--- src/rtl/yd_pkg.sv ---
// Shared YD core definitions: interrupt controller FSM states, jump/write opcodes
// and the PC register address, plus sizing helpers used by yd_intc.
package yd_pkg;

  typedef enum logic [2:0] {
    ST_IDLE,
    ST_FLUSH,
    ST_VECTOR,
    ST_ACTIVE,
    ST_RET
  } intc_state_t;

  localparam logic [3:0] OP_JA       = 4'hA;
  localparam logic [3:0] OP_JW       = 4'hB;
  localparam logic [3:0] PC_REG_ADDR = 4'hF;

  function automatic int id_width(input int n);
    return (n > 1) ? $clog2(n) : 1;
  endfunction

  // Without nesting the save stack collapses to a single register.
  function automatic int stack_depth(input bit nest_en, input int depth);
    return nest_en ? ((depth > 0) ? depth : 1) : 1;
  endfunction

endpackage

--- src/rtl/yd_intc_prio.sv ---
// Lowest-index-wins priority encoder: reports whether any request is set and
// the index of the lowest set request.
module yd_intc_prio
  import yd_pkg::*;
#(
  parameter int N  = 4,
  parameter int IW = id_width(N)
) (
  input  logic [N-1:0]  req,
  output logic          valid,
  output logic [IW-1:0] id
);

  assign valid = |req;

  // Scanning downwards lets the lowest set index overwrite all higher ones.
  always_comb begin
    id = '0;
    for (int i = N - 1; i >= 0; i--) begin
      if (req[i]) id = IW'(i);
    end
  end

endmodule

--- src/rtl/yd_intc.sv ---
// yd_intc: vectored, prioritised interrupt controller for the YD core pipeline.
// Define YD_INTC_NEST_EN to compile in preemptive nesting with a NEST_DEPTH-entry save stack.
module yd_intc
  import yd_pkg::*;
#(
  parameter int            N_SRC      = 4,
  parameter int            PW         = 16,
  parameter logic [PW-1:0] VEC_BASE   = 16'hFF00,
  parameter int            VEC_STRIDE = 4,
  parameter int            NEST_DEPTH = 2,
  localparam int           IW         = id_width(N_SRC)
) (
  input  logic             clk,
  input  logic             rst,
  input  logic [N_SRC-1:0] irq,
  input  logic [N_SRC-1:0] irq_mask,
  input  logic [PW-1:0]    pc,
  input  logic             jpc,
  input  logic             dwi,
  input  logic             iret,
  output logic             int_rdy,
  output logic             inp,
  output logic             pc_we,
  output logic [PW-1:0]    pc_din,
  output logic [PW-1:0]    epc,
  output logic             int_act,
  output logic [IW-1:0]    int_id
);

`ifdef YD_INTC_NEST_EN
  localparam bit NEST_ON = 1'b1;
`else
  localparam bit NEST_ON = 1'b0;
`endif
  localparam int SD = stack_depth(NEST_ON, NEST_DEPTH);
  localparam int DW = $clog2(SD + 1);
  localparam int AW = (SD > 1) ? $clog2(SD) : 1;

  intc_state_t      state, state_n;
  logic [N_SRC-1:0] pend, elig, clr;
  logic [PW-1:0]    stk_pc [SD];
  logic [IW-1:0]    stk_id [SD];
  logic [DW-1:0]    depth;
  logic [AW-1:0]    top, push_idx;
  logic [PW-1:0]    vec_addr;
  logic             hazard, stk_full;
  logic             win_valid, pre_valid, sel_valid;
  logic [IW-1:0]    win_id, pre_id, sel_id;

  assign elig     = pend & irq_mask;
  assign hazard   = jpc | dwi;
  assign top      = AW'(depth - DW'(1));
  assign push_idx = AW'(depth);
  assign stk_full = (depth == DW'(SD));
  assign vec_addr = VEC_BASE + PW'(int_id) * PW'(VEC_STRIDE);

  yd_intc_prio #(.N(N_SRC), .IW(IW)) u_prio (
    .req   (elig),
    .valid (win_valid),
    .id    (win_id)
  );

`ifdef YD_INTC_NEST_EN
  // Only sources strictly more urgent than the running handler may preempt it.
  logic [N_SRC-1:0] hi_mask;

  always_comb begin
    hi_mask = '0;
    for (int i = 0; i < N_SRC; i++) begin
      hi_mask[i] = (i < int'(int_id));
    end
  end

  yd_intc_prio #(.N(N_SRC), .IW(IW)) u_prio_pre (
    .req   (elig & hi_mask),
    .valid (pre_valid),
    .id    (pre_id)
  );
`else
  assign pre_valid = 1'b0;
  assign pre_id    = '0;
`endif

  // From IDLE any eligible source may win; inside a handler only a preempting one.
  assign sel_valid = (depth == '0) ? win_valid : pre_valid;
  assign sel_id    = (depth == '0) ? win_id    : pre_id;
  assign clr       = (state == ST_FLUSH && sel_valid) ? (N_SRC'(1) << sel_id) : '0;

  assign epc     = (depth != '0) ? stk_pc[top] : '0;
  assign int_id  = (depth != '0) ? stk_id[top] : '0;
  assign int_act = (depth != '0);
  assign int_rdy = (state == ST_IDLE) && !hazard;

  always_comb begin
    state_n = state;
    inp     = 1'b0;
    pc_we   = 1'b0;
    pc_din  = '0;
    case (state)
      ST_IDLE: begin
        if (win_valid && !hazard) state_n = ST_FLUSH;
      end
      ST_FLUSH: begin
        inp = 1'b1;
        if (sel_valid)          state_n = ST_VECTOR;
        else if (depth == '0)   state_n = ST_IDLE;
        else                    state_n = ST_ACTIVE;
      end
      ST_VECTOR: begin
        pc_we   = 1'b1;
        pc_din  = vec_addr;
        state_n = ST_ACTIVE;
      end
      ST_ACTIVE: begin
        if (iret)                                          state_n = ST_RET;
        else if (NEST_ON && pre_valid && !hazard && !stk_full) state_n = ST_FLUSH;
      end
      ST_RET: begin
        pc_we   = 1'b1;
        pc_din  = epc;
        state_n = (depth > DW'(1)) ? ST_ACTIVE : ST_IDLE;
      end
      default: state_n = ST_IDLE;
    endcase
  end

  // New requests are OR-ed in after the entry clear so a colliding pulse survives.
  always_ff @(posedge clk) begin
    if (!rst) begin
      state <= ST_IDLE;
      pend  <= '0;
      depth <= '0;
      for (int i = 0; i < SD; i++) begin
        stk_pc[i] <= '0;
        stk_id[i] <= '0;
      end
    end else begin
      state <= state_n;
      pend  <= (pend & ~clr) | irq;
      if (state == ST_FLUSH && sel_valid) begin
        stk_pc[push_idx] <= pc;
        stk_id[push_idx] <= sel_id;
        depth            <= depth + DW'(1);
      end else if (state == ST_RET) begin
        depth <= depth - DW'(1);
      end
    end
  end

endmodule
--- config.mk ---
export PLATFORM = ihp-sg13g2
export DESIGN_NAME = yd_intc
export DESIGN_NICKNAME = d
export VERILOG_FILES = /design/src/rtl/yd_pkg.sv /design/src/rtl/yd_intc_prio.sv /design/src/rtl/yd_intc.sv
export SDC_FILE = /design/constraint.sdc
export NUM_CORES = 1
export LEC_CHECK = 0
export BUFFER_PORTS_ARGS = -buffer_cell sg13g2_buf_4
export CAP_MARGIN = 10
export CELL_PAD_IN_SITES_DETAIL_PLACEMENT = 0
export CELL_PAD_IN_SITES_GLOBAL_PLACEMENT = 1
export CORE_MARGIN = 20
export CORE_UTILIZATION = 38
export CTS_BUF_LIST = sg13g2_buf_16
export DETAILED_ROUTE_END_ITERATION = 7
export GPL_TIMING_DRIVEN = 0
export PLACE_DENSITY = 0.86
export SKIP_LAST_GASP = 1
export SYNTH_ARGS = -nofsm -noshare
export SYNTH_HDL_FRONTEND = slang
export SYNTH_SLANG_ARGS = --single-unit
--- constraint.sdc ---
create_clock -name clk -period 1.4 [get_ports clk]
set_input_delay 0.07 -clock clk [delete_from_list [all_inputs] [get_ports clk]]
set_output_delay 0.07 -clock clk [all_outputs]
set_load 0.005 [all_outputs]
# After elaboration in Yosys (flattened, before gate mapping)
# Memories as Yosys holds them, arrays and structs flattened.
# Cells that the tools add are included.
totals:
  out_inout_bits: 38
  n_memories: 2
  elab_cells: 58
  regBits: 8
  ram_bits: 18
mem_list:
  columns: ["memory", "depth", "word_bits", "read_ports", "rd_clocked_by_memory_dff", "wr", "line", "rtl"]
  rows:
  - ["stk_pc", 1, 16, 1, 0, 1, "yd_intc.sv:41", "logic [PW-1:0] stk_pc [SD];"]
  - ["stk_id", 1, 2, 1, 0, 1, "yd_intc.sv:42", "logic [IW-1:0] stk_id [SD];"]
op_classes:
  addsub: 3
  eq_ne: 6
  n_shift: 1
  bitwise: 5
  muxes: 27
  n_reduce_logical: 11
op_table:
  columns: ["cell", "count"]
  rows:
  - ["16-bit two-way mux", 2]
  - ["16-bit one-hot mux with 2 select lines", 1]
  - ["2-bit two-way mux", 9]
  - ["16-bit OR reduction", 1]
  - ["3-bit one-hot mux with 4 select lines", 1]
  - ["1-bit two-way mux", 11]
  - ["9-bit by 5-bit adder with 10-bit output (first input constant)", 1]
  - ["4-bit AND", 2]
  - ["3-bit by 2-bit equality test with 1-bit output (second input constant)", 2]
  - ["3-bit two-way mux", 2]
  - ["4-bit two-way mux", 1]
  - ["4-bit inverter", 1]
  - ["4-bit bitwise OR", 1]
  - ["2-bit OR reduction", 2]
  - ["4-bit OR reduction", 1]
  - ["1-bit by 2-bit left shift with 4-bit output (first input constant)", 1]
  - ["3-bit by 1-bit equality test with 1-bit output (second input constant)", 1]
  - ["3-bit equality test (second input constant)", 1]
  - ["1-bit logical AND", 3]
  - ["3-bit logical NOT", 1]
  - ["2-bit by 1-bit inequality test with 1-bit output (second input constant)", 1]
  - ["2-bit inequality test (second input constant)", 1]
  - ["2-bit AND reduction", 1]
  - ["2-bit nonzero test", 1]
  - ["other kinds (4)", 4]

# Depth between registers and ports, before layout
# Gate-level depths: netlist of the first run.
depth:
  depth_word: 11
  ltp_mapped: 6
  depth_no_buf: 4

# Modules after synthesis
# Synthesis of the first run repeated with hierarchy kept, for this count alone.
hier_totals:
  cells_unflattened: 185
  hier_area_um2: 2703.4
modules_own_cells:
  columns: ["mod", "seq_area_each_um2", "cells_per_inst", "area_per_inst_um2", "n_inst"]
  rows:
  - ["yd_intc", 1273.7, 179, 2641.7, 1]
  - ["yd_intc_prio", 0.0, 6, 61.7, 1]

# Worst setup path before layout of the first run
# Ideal clock, no wire load.
synth_path:
  path_type: "register to register"
  start: "register state[0]"
  end: "memory stk_pc[0][1]"
  required_ns: 1.284
  synth_period_minus_slack_ns: 0.971
  path_stages_with_launch: 7
  arrival_ns: 0.854
  path_buffers: 2
  path_slack_ns: 0.429
  path_cell_list: "dfrbpq_1 > nor2b_2 > and2_2 > and3_1 > buf_8 > buf_16 > a21o_1"
synth_via:
  elab_chain_len: 7
synth_lines:
  columns: ["item", "line", "rtl"]
  rows:
  - ["start: declaration", "yd_intc.sv:39", "intc_state_t state, state_n;"]
  - ["start signal: assignment", "yd_intc.sv:138", "state <= state_n;"]
  - ["3-bit by 1-bit equality test with 1-bit output *", "yd_intc.sv:140", "if (state == ST_FLUSH && sel_valid) begin"]
  - ["1-bit logical AND *", "yd_intc.sv:140", null]
  - ["1-bit two-way mux *", "yd_intc.sv:140", null]
  - ["1-bit two-way mux *", "yd_intc.sv:129", "if (!rst) begin"]
  - ["1-bit two-way mux (not written as such) *", "yd_intc.sv:141", "stk_pc[push_idx] <= pc;"]
  - ["16-bit OR reduction (no source line)", null, null]
  - ["16-bit two-way mux (no source line) or 1-bit two-way mux (tied branches)", null, null]
  - ["end: declaration", "yd_intc.sv:41", null]
# Mark *: on every way between the ends. The rest lies on a longest branch, timed or not.

# Worst setup path in the final report of the first run
layout_path:
  start: "register state[0]"
  end: "memory stk_pc[0][3]"
# Same word-level chain as after synthesis.

==> results of run 1 <==
-- metrics by stage --
stage / hold WS [ps] / util (%)
after floorplan: 165 / -
after detailed placement: 233 / 56.8
after CTS: 84.3 / 60.3
final: 89.3 / 60.4
after global routing: 97.1 / 60.4
after global placement: 235 / 55.6
-- worst max-delay path: cells and delay by family (launching register included) --
| kind | cells | cell delay, ps |
|---|---|---|
| flops | 1 | 230 |
| buf+inv | 4 | 420 |
| compound gates | 2 | 210 |
| simple gates | 2 | 310 |
-- state kept, by name, indices dropped and copies added, names as in the netlist --
name     count
stk_pc      16
pend         4
state        3
stk_id       2
int_act      1
-- cell families (layout without fill, tap and decap cells) --
family,count (synthesis),count (layout),synth area share [%]
and+or+nand+nor,79,79,24.5
xor gates and xnor gates,1,1,0.513
other,1,26,0.256
DFF,26,26,45.0
AOI/OAI and AO/OA,59,59,22.5
buffers and inverters,17,103,7.24
-- power groups by stage --
stage               registers, mW  logic [mW]  clock network [mW]
global placement             1.06       0.171                   0
detailed placement           1.06       0.180                   0
finish                       1.05       0.181               0.750
global route                 1.05       0.202               0.786
floorplan                    1.05      0.0844                   0
CTS                          1.05       0.181               0.758
-- Yosys cell counts, types with 2 or more instances --
cell / number
nor2_1: 4
o21ai_1: 5
dfrbpq_1: 26
buf_1: 6
nand2_1: 31
inv_1: 5
buf_8: 3
or2_1: 2
a21oi_1: 25
a22oi_1: 3
a21o_1: 25
nor3_1: 2
and2_1: 26
nor4_1: 3
nand3b_1: 3
buf_2: 2
-- worst max-delay path by stage --
stage                         from  slack [ps]  cells after the start      endpoint
after floorplan           state[0]         430                      6  stk_pc[0][1]
after global placement    state[2]         330                      6     pc_din[8]
after detailed placement   int_act         -70                      8  stk_pc[0][3]
after CTS                  int_act          10                      8  stk_pc[0][3]
after global routing      state[2]           4                      8     pc_din[8]
final                     state[0]         100                      8  stk_pc[0][3]
-- timing repair --
item                                   4_1_cts  5_1_grt
gates resized for setup                      1        4
endpoints found under the hold margin        0        0
setup endpoints to repair                   16       20
pin swaps                                    1        0
setup buffers                                1        0
cloned                                       0        0
-- final cells by class --
| type | instances | area share (%) |
|---|---|---|
| buffer | 12 | 4.12 |
| clock buffer | 5 | 5.26 |
| clock inverter | 2 | 0.252 |
| inverter | 5 | 0.631 |
| multi-input combinational | 139 | 31.3 |
| sequential | 26 | 29.5 |
| tie | 26 | 4.37 |
| timing repair buffer | 79 | 24.6 |
-- routing by layer --
layer	routed length [µm]	share of wire, %
Metal2	3760	54
Metal3	3190	45
Metal4	69	0.98
Metal5	0	0
==> results.py, run 1 <==
metrics = {
    "run_status": {
        "status": "finished, final reports clean",
    },
    "global_routing": {
        "metal2_usage_pct": 15.5,
        "busiest_layer": "Metal2",
        "grt_pass1_vias": 1623,
        "overflow": 0,
        "grt_first_pass_wirelength_um": 11000,
        "metal4_usage_pct": 0,
        "antenna_found_initial": 0,
        "grt_max_degree": 9,
        "track_usage_pct": 6.28,
        "grt_use_metal3_pct": 10.3,
    },
    "finish": {
        "layout_commonest_cell": "buf_4",
        "layout-drive-gt1-share_pct": 29.6,
        "fin_area_um2": 4310,
        "stdcell_count": 294,
        "areaGrowthSynthToFinish_pct": 52.3,
        "fillCellCount": 397,
        "antenna_cells": 0,
        "seq_area_um2": 1270,
        "multiInputGateArea_um2": 1350,
        "final_cell_mix": "66 x buf_4, 31 x nand2_1, 26 x and2_1, 26 x dfrbpq_1, 26 x tiehi",
        "finalNetCount": 323,
    },
    "clocking": {
        "htree_levels": 2,
        "cts_sinks": 26,
        "cts_tree": "built",
        "insertion_delay_ps": 140,
        "ctsHoldBuffers": 0,
        "clk_pin_slew_ps": 20,
        "root_buffer": "buf_16",
        "cts_buffer_depth": 2,
        "numCtsBuffers": 5,
    },
    "power_and_ir_drop": {
        "pwr-share-comb_pct": 9.1,
        "p_leak_nw": 210,
        "ir_drop_mv": 4.79,
        "p_int_mw": 1.66,
        "p_clk_share_pct": 37.9,
        "seq_power_share_pct": 53.0,
        "netSwitchingFraction_pct": 16.3,
        "cellPowerDensity_nw_per_um2": 459,
        "p_sw_mw": 0.324,
        "total_power_mw": 1.98,
    },
    "logic_synthesis": {
        "yosysTopAreaCell": "dfrbpq_1",
        "netlist_area_um2": 2830,
        "synth-seq-cells": 26,
        "synth_ff_type": "dfrbpq_1",
        "yosysWarningCount": 1,
        "yosysUniqueCellTypes": 28,
        "synth_area_per_cell_um2": 15.5,
        "yosys-top-cells-area": "dfrbpq_1 45%, a21o_1 11%, and2_1 8.3%",
        "syn_inst": 183,
        "synth_top_area_share_pct": 45.0,
        "seq_area_frac_synth_pct": 45.0,
    },
    "setup_path": {
        "start_kind": "register",
        "rr_endpoint": "stk_pc[0][3]",
        "crit_path_max_incr_delay_ps": 230,
        "r2r_slack_ps": 100,
        "crit_chain": "nor2b_2 -> and2_2 -> buf_8 -> buf_2 -> buf_8 -> buf_2 -> a21oi_1 -> a21o_1",
        "end_kind": "register",
        "worstPathMaxFanout": 8,
        "crit_slowest_cell": "dfrbpq_1",
        "cp_data_required_time_ps": 1420,
        "r2r-start": "state[0]",
        "arrival_ps": 1320,
        "critPathKind": "reg2reg",
        "reg2regPathDepth": 8,
    },
    "floorplanning": {
        "io_pins": 67,
        "core_area_um2": 7150,
        "die-area_um2": 16000,
        "die_h_um": 126,
        "rows": 22,
        "nWellTaps": 0,
        "die_w_um": 126,
        "start_util_pct": 39.6,
    },
    "placement": {
        "port_buffers": 66,
        "hpwl_um": 5600,
        "pre_cts_ws_ps": -70.5,
        "place.gp.congestion": 0.530,
        "place_area_um2": 4060,
        "dpl.cell_count": 286,
    },
    "min_path": {
        "worstHoldPathCells": 3,
        "hold_path_class": "in2reg",
        "hp-start": "irq[0]",
        "whs_endpoint": "pend[0]",
    },
    "timing": {
        "worst_slack_ps": 101,
        "grt_setup_unrepaired": "no",
        "hold_viol_final": 0,
        "worst_slew_pin_slew_ps": 242,
        "fin_skew_ps": 1.40,
        "drv_fanout": 0,
        "fin_tns_setup_ps": 0,
        "fin_crit_ps": 1300,
        "finalMaxSlewViolations": 0,
        "fmax_mhz": 770,
        "min_period_over_period_pct": 92.8,
        "maxSlewHeadroom_pct": 90.4,
        "finalSetupViolations": 0,
    },
    "detailed_routing": {
        "wl_per_cell_um": 23.9,
        "via_per_inst": 5.04,
        "antenna_left": 0,
        "drtPass1Iterations": 4,
        "vias": 1482,
        "finalWirelength_um": 7020,
        "drtIter0Drc": 71,
        "drc": 0,
    },
    "run": {
        "cap_violations": 0,
    },
}
(Power assumes the default switching activity.)
==> run 2, diff against run 1 <==
--- a/config.mk
+++ b/config.mk
@@ -9,13 +9,16 @@
 export CAP_MARGIN = 10
 export CELL_PAD_IN_SITES_DETAIL_PLACEMENT = 0
 export CELL_PAD_IN_SITES_GLOBAL_PLACEMENT = 1
+export CORE_ASPECT_RATIO = 1.4
 export CORE_MARGIN = 20
-export CORE_UTILIZATION = 38
+export CORE_UTILIZATION = 37
 export CTS_BUF_LIST = sg13g2_buf_16
+export CTS_CLUSTER_DIAMETER = 150
 export DETAILED_ROUTE_END_ITERATION = 7
 export GPL_TIMING_DRIVEN = 0
 export PLACE_DENSITY = 0.86
 export SKIP_LAST_GASP = 1
 export SYNTH_ARGS = -nofsm -noshare
 export SYNTH_HDL_FRONTEND = slang
+export SYNTH_HIERARCHICAL = 1
 export SYNTH_SLANG_ARGS = --single-unit
==> results.py, run 2 <==
metrics = {
    "placement": {
        "port_buffers": 65,
        "pre_cts_ws_ps": -80.4,
        "place.gp.congestion": 0.503,
        "hpwl_um": 5550,
        "dpl.cell_count": 285,
    },
    "min_path": {
        "hold_path_class": "in2reg",
        "worstHoldPathCells": 3,
        "hp-start": "iret",
        "whs_endpoint": "state[2]",
    },
    "setup_path": {
        "critPathKind": "reg2out",
        "crit_path_max_incr_delay_ps": 240,
        "crit_slowest_cell": "dfrbpq_1",
        "r2r-start": "pend[0]",
        "crit_chain": "buf_1 -> buf_1 -> buf_1 -> buf_2 -> and2_1 -> buf_4",
        "crit_family": "buffers and inverters",
        "r2r_slack_ps": 140,
        "path_buf_inv": 5,
        "crit_top_cell": "buf_1",
        "path_depth": 6,
        "reg2regPathDepth": 7,
        "arrival_ps": 1200,
        "rr_endpoint": "stk_pc[0][10]",
        "worstPathMaxFanout": 8,
        "start_kind": "register",
        "end_kind": "primary output",
        "cp_data_required_time_ps": 1330,
    },
    "timing": {
        "finalSetupViolations": 0,
        "fmax_mhz": 788,
        "worst_slew_pin_slew_ps": 251,
        "grt_setup_unrepaired": "no",
        "finalMaxSlewViolations": 0,
        "hold_viol_final": 0,
        "maxSlewHeadroom_pct": 90.0,
        "hold_ws_ps": 90.5,
        "fin_crit_ps": 1270,
        "fin_tns_setup_ps": 0,
        "worst_slack_ps": 131,
        "fin_skew_ps": 1.10,
        "min_period_over_period_pct": 90.6,
        "drv_fanout": 0,
    },
    "finish": {
        "top_regs": "stk_pc x16, pend x4, state x3",
        "fillCellCount": 423,
        "finalNetCount": 323,
        "stdcell_count": 294,
        "layout_commonest_cell": "buf_4",
        "largest_register_ffs": 16,
        "antenna_cells": 0,
        "layout-drive-gt1-share_pct": 28.2,
        "final_cell_mix": "65 x buf_4, 44 x nand2_1, 30 x and2_1",
        "areaGrowthSynthToFinish_pct": 53.7,
        "largest-register": "stk_pc",
    },
    "floorplanning": {
        "die_h_um": 141,
        "die-area_um2": 15800,
        "io_pins": 67,
        "nWellTaps": 0,
        "die_w_um": 112,
        "start_util_pct": 38.2,
        "rows": 26,
        "core_area_um2": 7080,
    },
    "power_and_ir_drop": {
        "cellPowerDensity_nw_per_um2": 470,
        "p_leak_nw": 208,
        "ir_drop_mv": 8.90,
    },
    "logic_synthesis": {
        "synth_common_cells": "44 x nand2_1, 30 x and2_1, 26 x dfrbpq_1, 26 x o21ai_1",
        "synth_area_per_cell_um2": 14.6,
        "yosysWarningCount": 4,
        "yosysMostFrequentCell": "nand2_1",
        "seq_area_frac_synth_pct": 47.1,
        "synth_top_area_share_pct": 47.1,
        "synth_ff_type": "dfrbpq_1",
        "yosysTopAreaCell": "dfrbpq_1",
        "netlist_area_um2": 2700,
        "yosys-top-cells-area": "dfrbpq_1 47%, nand2_1 12%, and2_1 10%",
        "syn_inst": 185,
        "synth-seq-cells": 26,
        "yosysUniqueCellTypes": 23,
    },
    "clocking": {
        "cts_sinks": 26,
        "cts_buffer_depth": 2,
        "cts_tree": "built",
        "numCtsBuffers": 5,
        "root_buffer": "buf_16",
        "htree_levels": 2,
        "insertion_delay_ps": 140,
        "clk_pin_slew_ps": 20,
    },
    "global_routing": {
        "overflow": 0,
        "track_usage_pct": 6.07,
        "antenna_found_initial": 0,
        "grt_max_degree": 9,
        "grt_pass1_vias": 1541,
        "grt_first_pass_wirelength_um": 10200,
    },
    "detailed_routing": {
        "drtPass1Iterations": 4,
        "routed.top_layer": "Metal4",
        "wl_metal3_um": 2630,
        "finalWirelength_um": 6710,
        "drt-metal2-wl_um": 4020,
        "drc": 0,
        "antenna_left": 0,
        "metal4_wirelength_um": 55,
        "via_per_inst": 4.99,
        "wl_per_cell_um": 22.8,
        "drtIter0Drc": 36,
        "vias": 1466,
    },
    "run": {
        "cap_violations": 0,
    },
    "run_status": {
        "status": "finished, final reports clean",
    },
}
==> run 2: final cells by class <==
type | count | area [µm²] | area share (%)
Buffer | 10 | 127 | 3.06
Clock buffer | 5 | 227 | 5.46
Clock inverter | 2 | 10.9 | 0.262
Inverter | 5 | 27.2 | 0.655
Multi-Input combinational cell | 143 | 1270 | 30.5
Sequential cell | 26 | 1270 | 30.7
Tie cell | 26 | 189 | 4.54
Timing Repair Buffer | 77 | 1030 | 24.8
==> run 2: through the flow <==
stage,instance area [µm²],util (%),power [mW]
2_1_floorplan,2880,-,1.13
6_report,4150,58.7,1.95
3_3_place_gp,3830,54.1,1.21
3_5_place_dp,3900,55.1,1.22
4_1_cts,4150,58.7,1.97
5_1_grt,4150,58.7,2.02
==> run 2: cells by family (layout without fill, tap and decap cells) <==
logic type / after synthesis / count (layout) / share of synthesized area [%]
buf+inv: 15 / 99 / 5.70
compound gates: 42 / 42 / 15.3
flops: 26 / 26 / 47.1
simple gates: 101 / 101 / 31.6
other cells: 1 / 26 / 0.268
==> run 2: timing repair <==
item	4_1_cts	5_1_grt
hold endpoints to repair	0	0
endpoints found under the setup margin	9	8
gates resized for setup	0	1
pin swaps	2	0
hold buffers	0	0
setup buffers	2	0
==> run 2: tightest hold or removal path, stage by stage <==
cell    delay, ps
buf_4          60
inv_1          30
nor3_1         30
==> run 2: how the worst max path moves through the flow <==
stage,start,endpoint,slack (ps)
6_report,int_act,epc[2],130
5_1_grt,pend[3],stk_pc[0][10],7
3_5_place_dp,pend[0],stk_pc[0][10],-80
2_1_floorplan,pend[0],stk_pc[0][10],360
4_1_cts,int_act,epc[2],60
3_3_place_gp,pend[0],stk_pc[0][9],130
==> run 2: where the power goes <==
part,switching (mW),internal (mW)
combinational,0.0757,0.0854
sequential,0.0101,1.04
clock,0.222,0.524
total,0.308,1.65
==> run 2: metal layers <==
metal   vias to the layer above  track usage [%]
Metal5                        -                0
Metal4                        0                0
Metal3                       10             8.18
Metal2                      642             17.3
Metal1                      814                -
==> run 3, diff against run 2 <==
--- a/config.mk
+++ b/config.mk
@@ -11,12 +11,12 @@
 export CELL_PAD_IN_SITES_GLOBAL_PLACEMENT = 1
 export CORE_ASPECT_RATIO = 1.4
 export CORE_MARGIN = 20
-export CORE_UTILIZATION = 37
+export CORE_UTILIZATION = 38
 export CTS_BUF_LIST = sg13g2_buf_16
 export CTS_CLUSTER_DIAMETER = 150
 export DETAILED_ROUTE_END_ITERATION = 7
 export GPL_TIMING_DRIVEN = 0
-export PLACE_DENSITY = 0.86
+export PLACE_DENSITY = 0.88
 export SKIP_LAST_GASP = 1
 export SYNTH_ARGS = -nofsm -noshare
 export SYNTH_HDL_FRONTEND = slang
==> constraint.sdc (replaced) <==
create_clock -name clk -period 1.55 [get_ports clk]
set_input_delay 0.0775 -clock clk [delete_from_list [all_inputs] [get_ports clk]]
set_output_delay 0.0775 -clock clk [all_outputs]
set_load 0.005 [all_outputs]
==> results.py, run 3 (synthesized netlist as in run 2, its figures left out) <==
metrics = {
    "setup_path": {
        "worstPathMaxFanout": 8,
        "crit_family": "buffers and inverters",
        "crit_path_max_incr_delay_ps": 210,
        "path_buf_inv": 3,
        "critPathKind": "reg2out",
        "crit_slowest_cell": "dfrbpq_1",
        "end_kind": "primary output",
        "cp_data_required_time_ps": 1470,
        "crit_chain": "nand2b_1 -> nor3_2 -> buf_2 -> buf_1 -> a21o_1 -> buf_4",
        "start_kind": "register",
        "arrival_ps": 1290,
    },
    "timing": {
        "min_period_over_period_pct": 87.9,
        "hold_viol_final": 0,
        "fin_tns_setup_ps": 0,
        "worst_slew_pin_slew_ps": 247,
        "drv_fanout": 0,
        "maxSlewHeadroom_pct": 90.2,
        "fin_skew_ps": 2.10,
        "fin_crit_ps": 1360,
        "finalSetupViolations": 0,
        "fmax_mhz": 734,
        "worst_slack_ps": 187,
        "grt_setup_unrepaired": "no",
        "finalMaxSlewViolations": 0,
    },
    "detailed_routing": {
        "drtIter0Drc": 52,
        "finalWirelength_um": 6740,
        "vias": 1476,
        "antenna_left": 0,
        "drtPass1Iterations": 4,
        "wl_per_cell_um": 22.9,
        "via_per_inst": 5.00,
        "drc": 0,
    },
    "finish": {
        "layout-drive-gt1-share_pct": 27.8,
        "largest_register_ffs": 16,
        "final_cell_mix": "65 x buf_4, 44 x nand2_1, 30 x and2_1",
        "top_regs": "stk_pc x16, pend x4, state x3",
        "finalNetCount": 324,
        "areaGrowthSynthToFinish_pct": 53.9,
        "layout_commonest_cell": "buf_4",
        "antenna_cells": 0,
        "finish.utilization_pct": 62.0,
        "largest-register": "stk_pc",
    },
    "clocking": {
        "clk_pin_slew_ps": 20,
        "cts_sinks": 26,
        "numCtsBuffers": 5,
        "cts_buffer_depth": 2,
        "htree_levels": 2,
        "cts_tree": "built",
        "cts-resized-gates": 0,
        "root_buffer": "buf_16",
        "insertion_delay_ps": 140,
    },
    "floorplanning": {
        "nWellTaps": 0,
        "die-area_um2": 15600,
        "die_w_um": 111,
        "die_h_um": 140,
        "core_area_um2": 6710,
        "start_util_pct": 40.3,
        "rows": 25,
        "io_pins": 67,
    },
    "min_path": {
        "hold_path_class": "in2reg",
    },
    "power_and_ir_drop": {
        "total_power_mw": 1.76,
        "p_leak_nw": 187,
        "ir_drop_mv": 3.69,
        "cellPowerDensity_nw_per_um2": 424,
    },
    "placement": {
        "pre_cts_ws_ps": 63.5,
        "port_buffers": 65,
        "place.gp.congestion": 0.508,
        "hpwl_um": 5540,
    },
    "run": {
        "cap_violations": 0,
    },
    "global_routing": {
        "overflow": 0,
        "grt_first_pass_wirelength_um": 10100,
        "antenna_found_initial": 0,
        "track_usage_pct": 6.05,
        "grt_max_degree": 9,
        "grt_pass1_vias": 1461,
    },
    "run_status": {
        "status": "finished, final reports clean",
    },
}
[run 3: changes by cell type in the layout (fill, tap and decap cells not counted)]
| cell | delta |
|---|---|
| buf_1 | +2 |
| buf_2 | -1 |
[run 3: path summary, 6_finish.rpt]
kind | from | endpoint | slack [ps] | depth (start not counted)
max | state[1] | pc_din[11] | 190 | 6
min | iret | state[2] | 100 | 3
max reg2reg | pend[0] | stk_pc[0][5] | 240 | 8
min reg2reg | stk_id[0][0] | stk_id[0][0] | 290 | 2
[run 3: layer usage]
layer	vias to the layer above	GRT usage [%]	wire, µm
Metal5	-	0	0
Metal1	823	-	-
Metal2	645	16.8	4060
Metal3	8	8.48	2640
Metal4	0	0	43
[run 3: what timing repair did]
| item | 4_1_cts | 5_1_grt |
|---|---|---|
| setup buffers | 0 | 3 |
| hold buffers | 0 | 0 |
| setup endpoints to repair | 0 | 8 |
[run 3: tightest hold or removal path, cell delays in order]
cell and delay (ps):
buf_4 60, inv_1 30, nor3_1 30
[run 3: metrics by stage]
stage | std cells | area, µm² | hold slack [ps]
after floorplan | 210 | 2880 | 165
after global placement | 275 | 3830 | 237
after detailed placement | 285 | 3900 | 238
after CTS | 292 | 4140 | 93.0
after global routing | 295 | 4160 | 92.4
final | 295 | 4160 | 96.3
[run 3: area by class of cell]
cell class                 count  area [µm²]
fill                         384        2550
sequential                    26        1270
multi-input combinational    143        1270
timing repair buffer          78        1040
clock buffer                   5         227
tie                           26         189
buffer                        10         127
inverter                       5        27.2
clock inverter                 2        10.9
[run 3: where the power goes]
| group | total, mW | internal, mW | switching [mW] |
|---|---|---|---|
| registers | 0.945 | 0.936 | 0.00928 |
| logic | 0.145 | 0.0772 | 0.0679 |
| clock network | 0.673 | 0.474 | 0.199 |
| total | 1.76 | 1.49 | 0.276 |
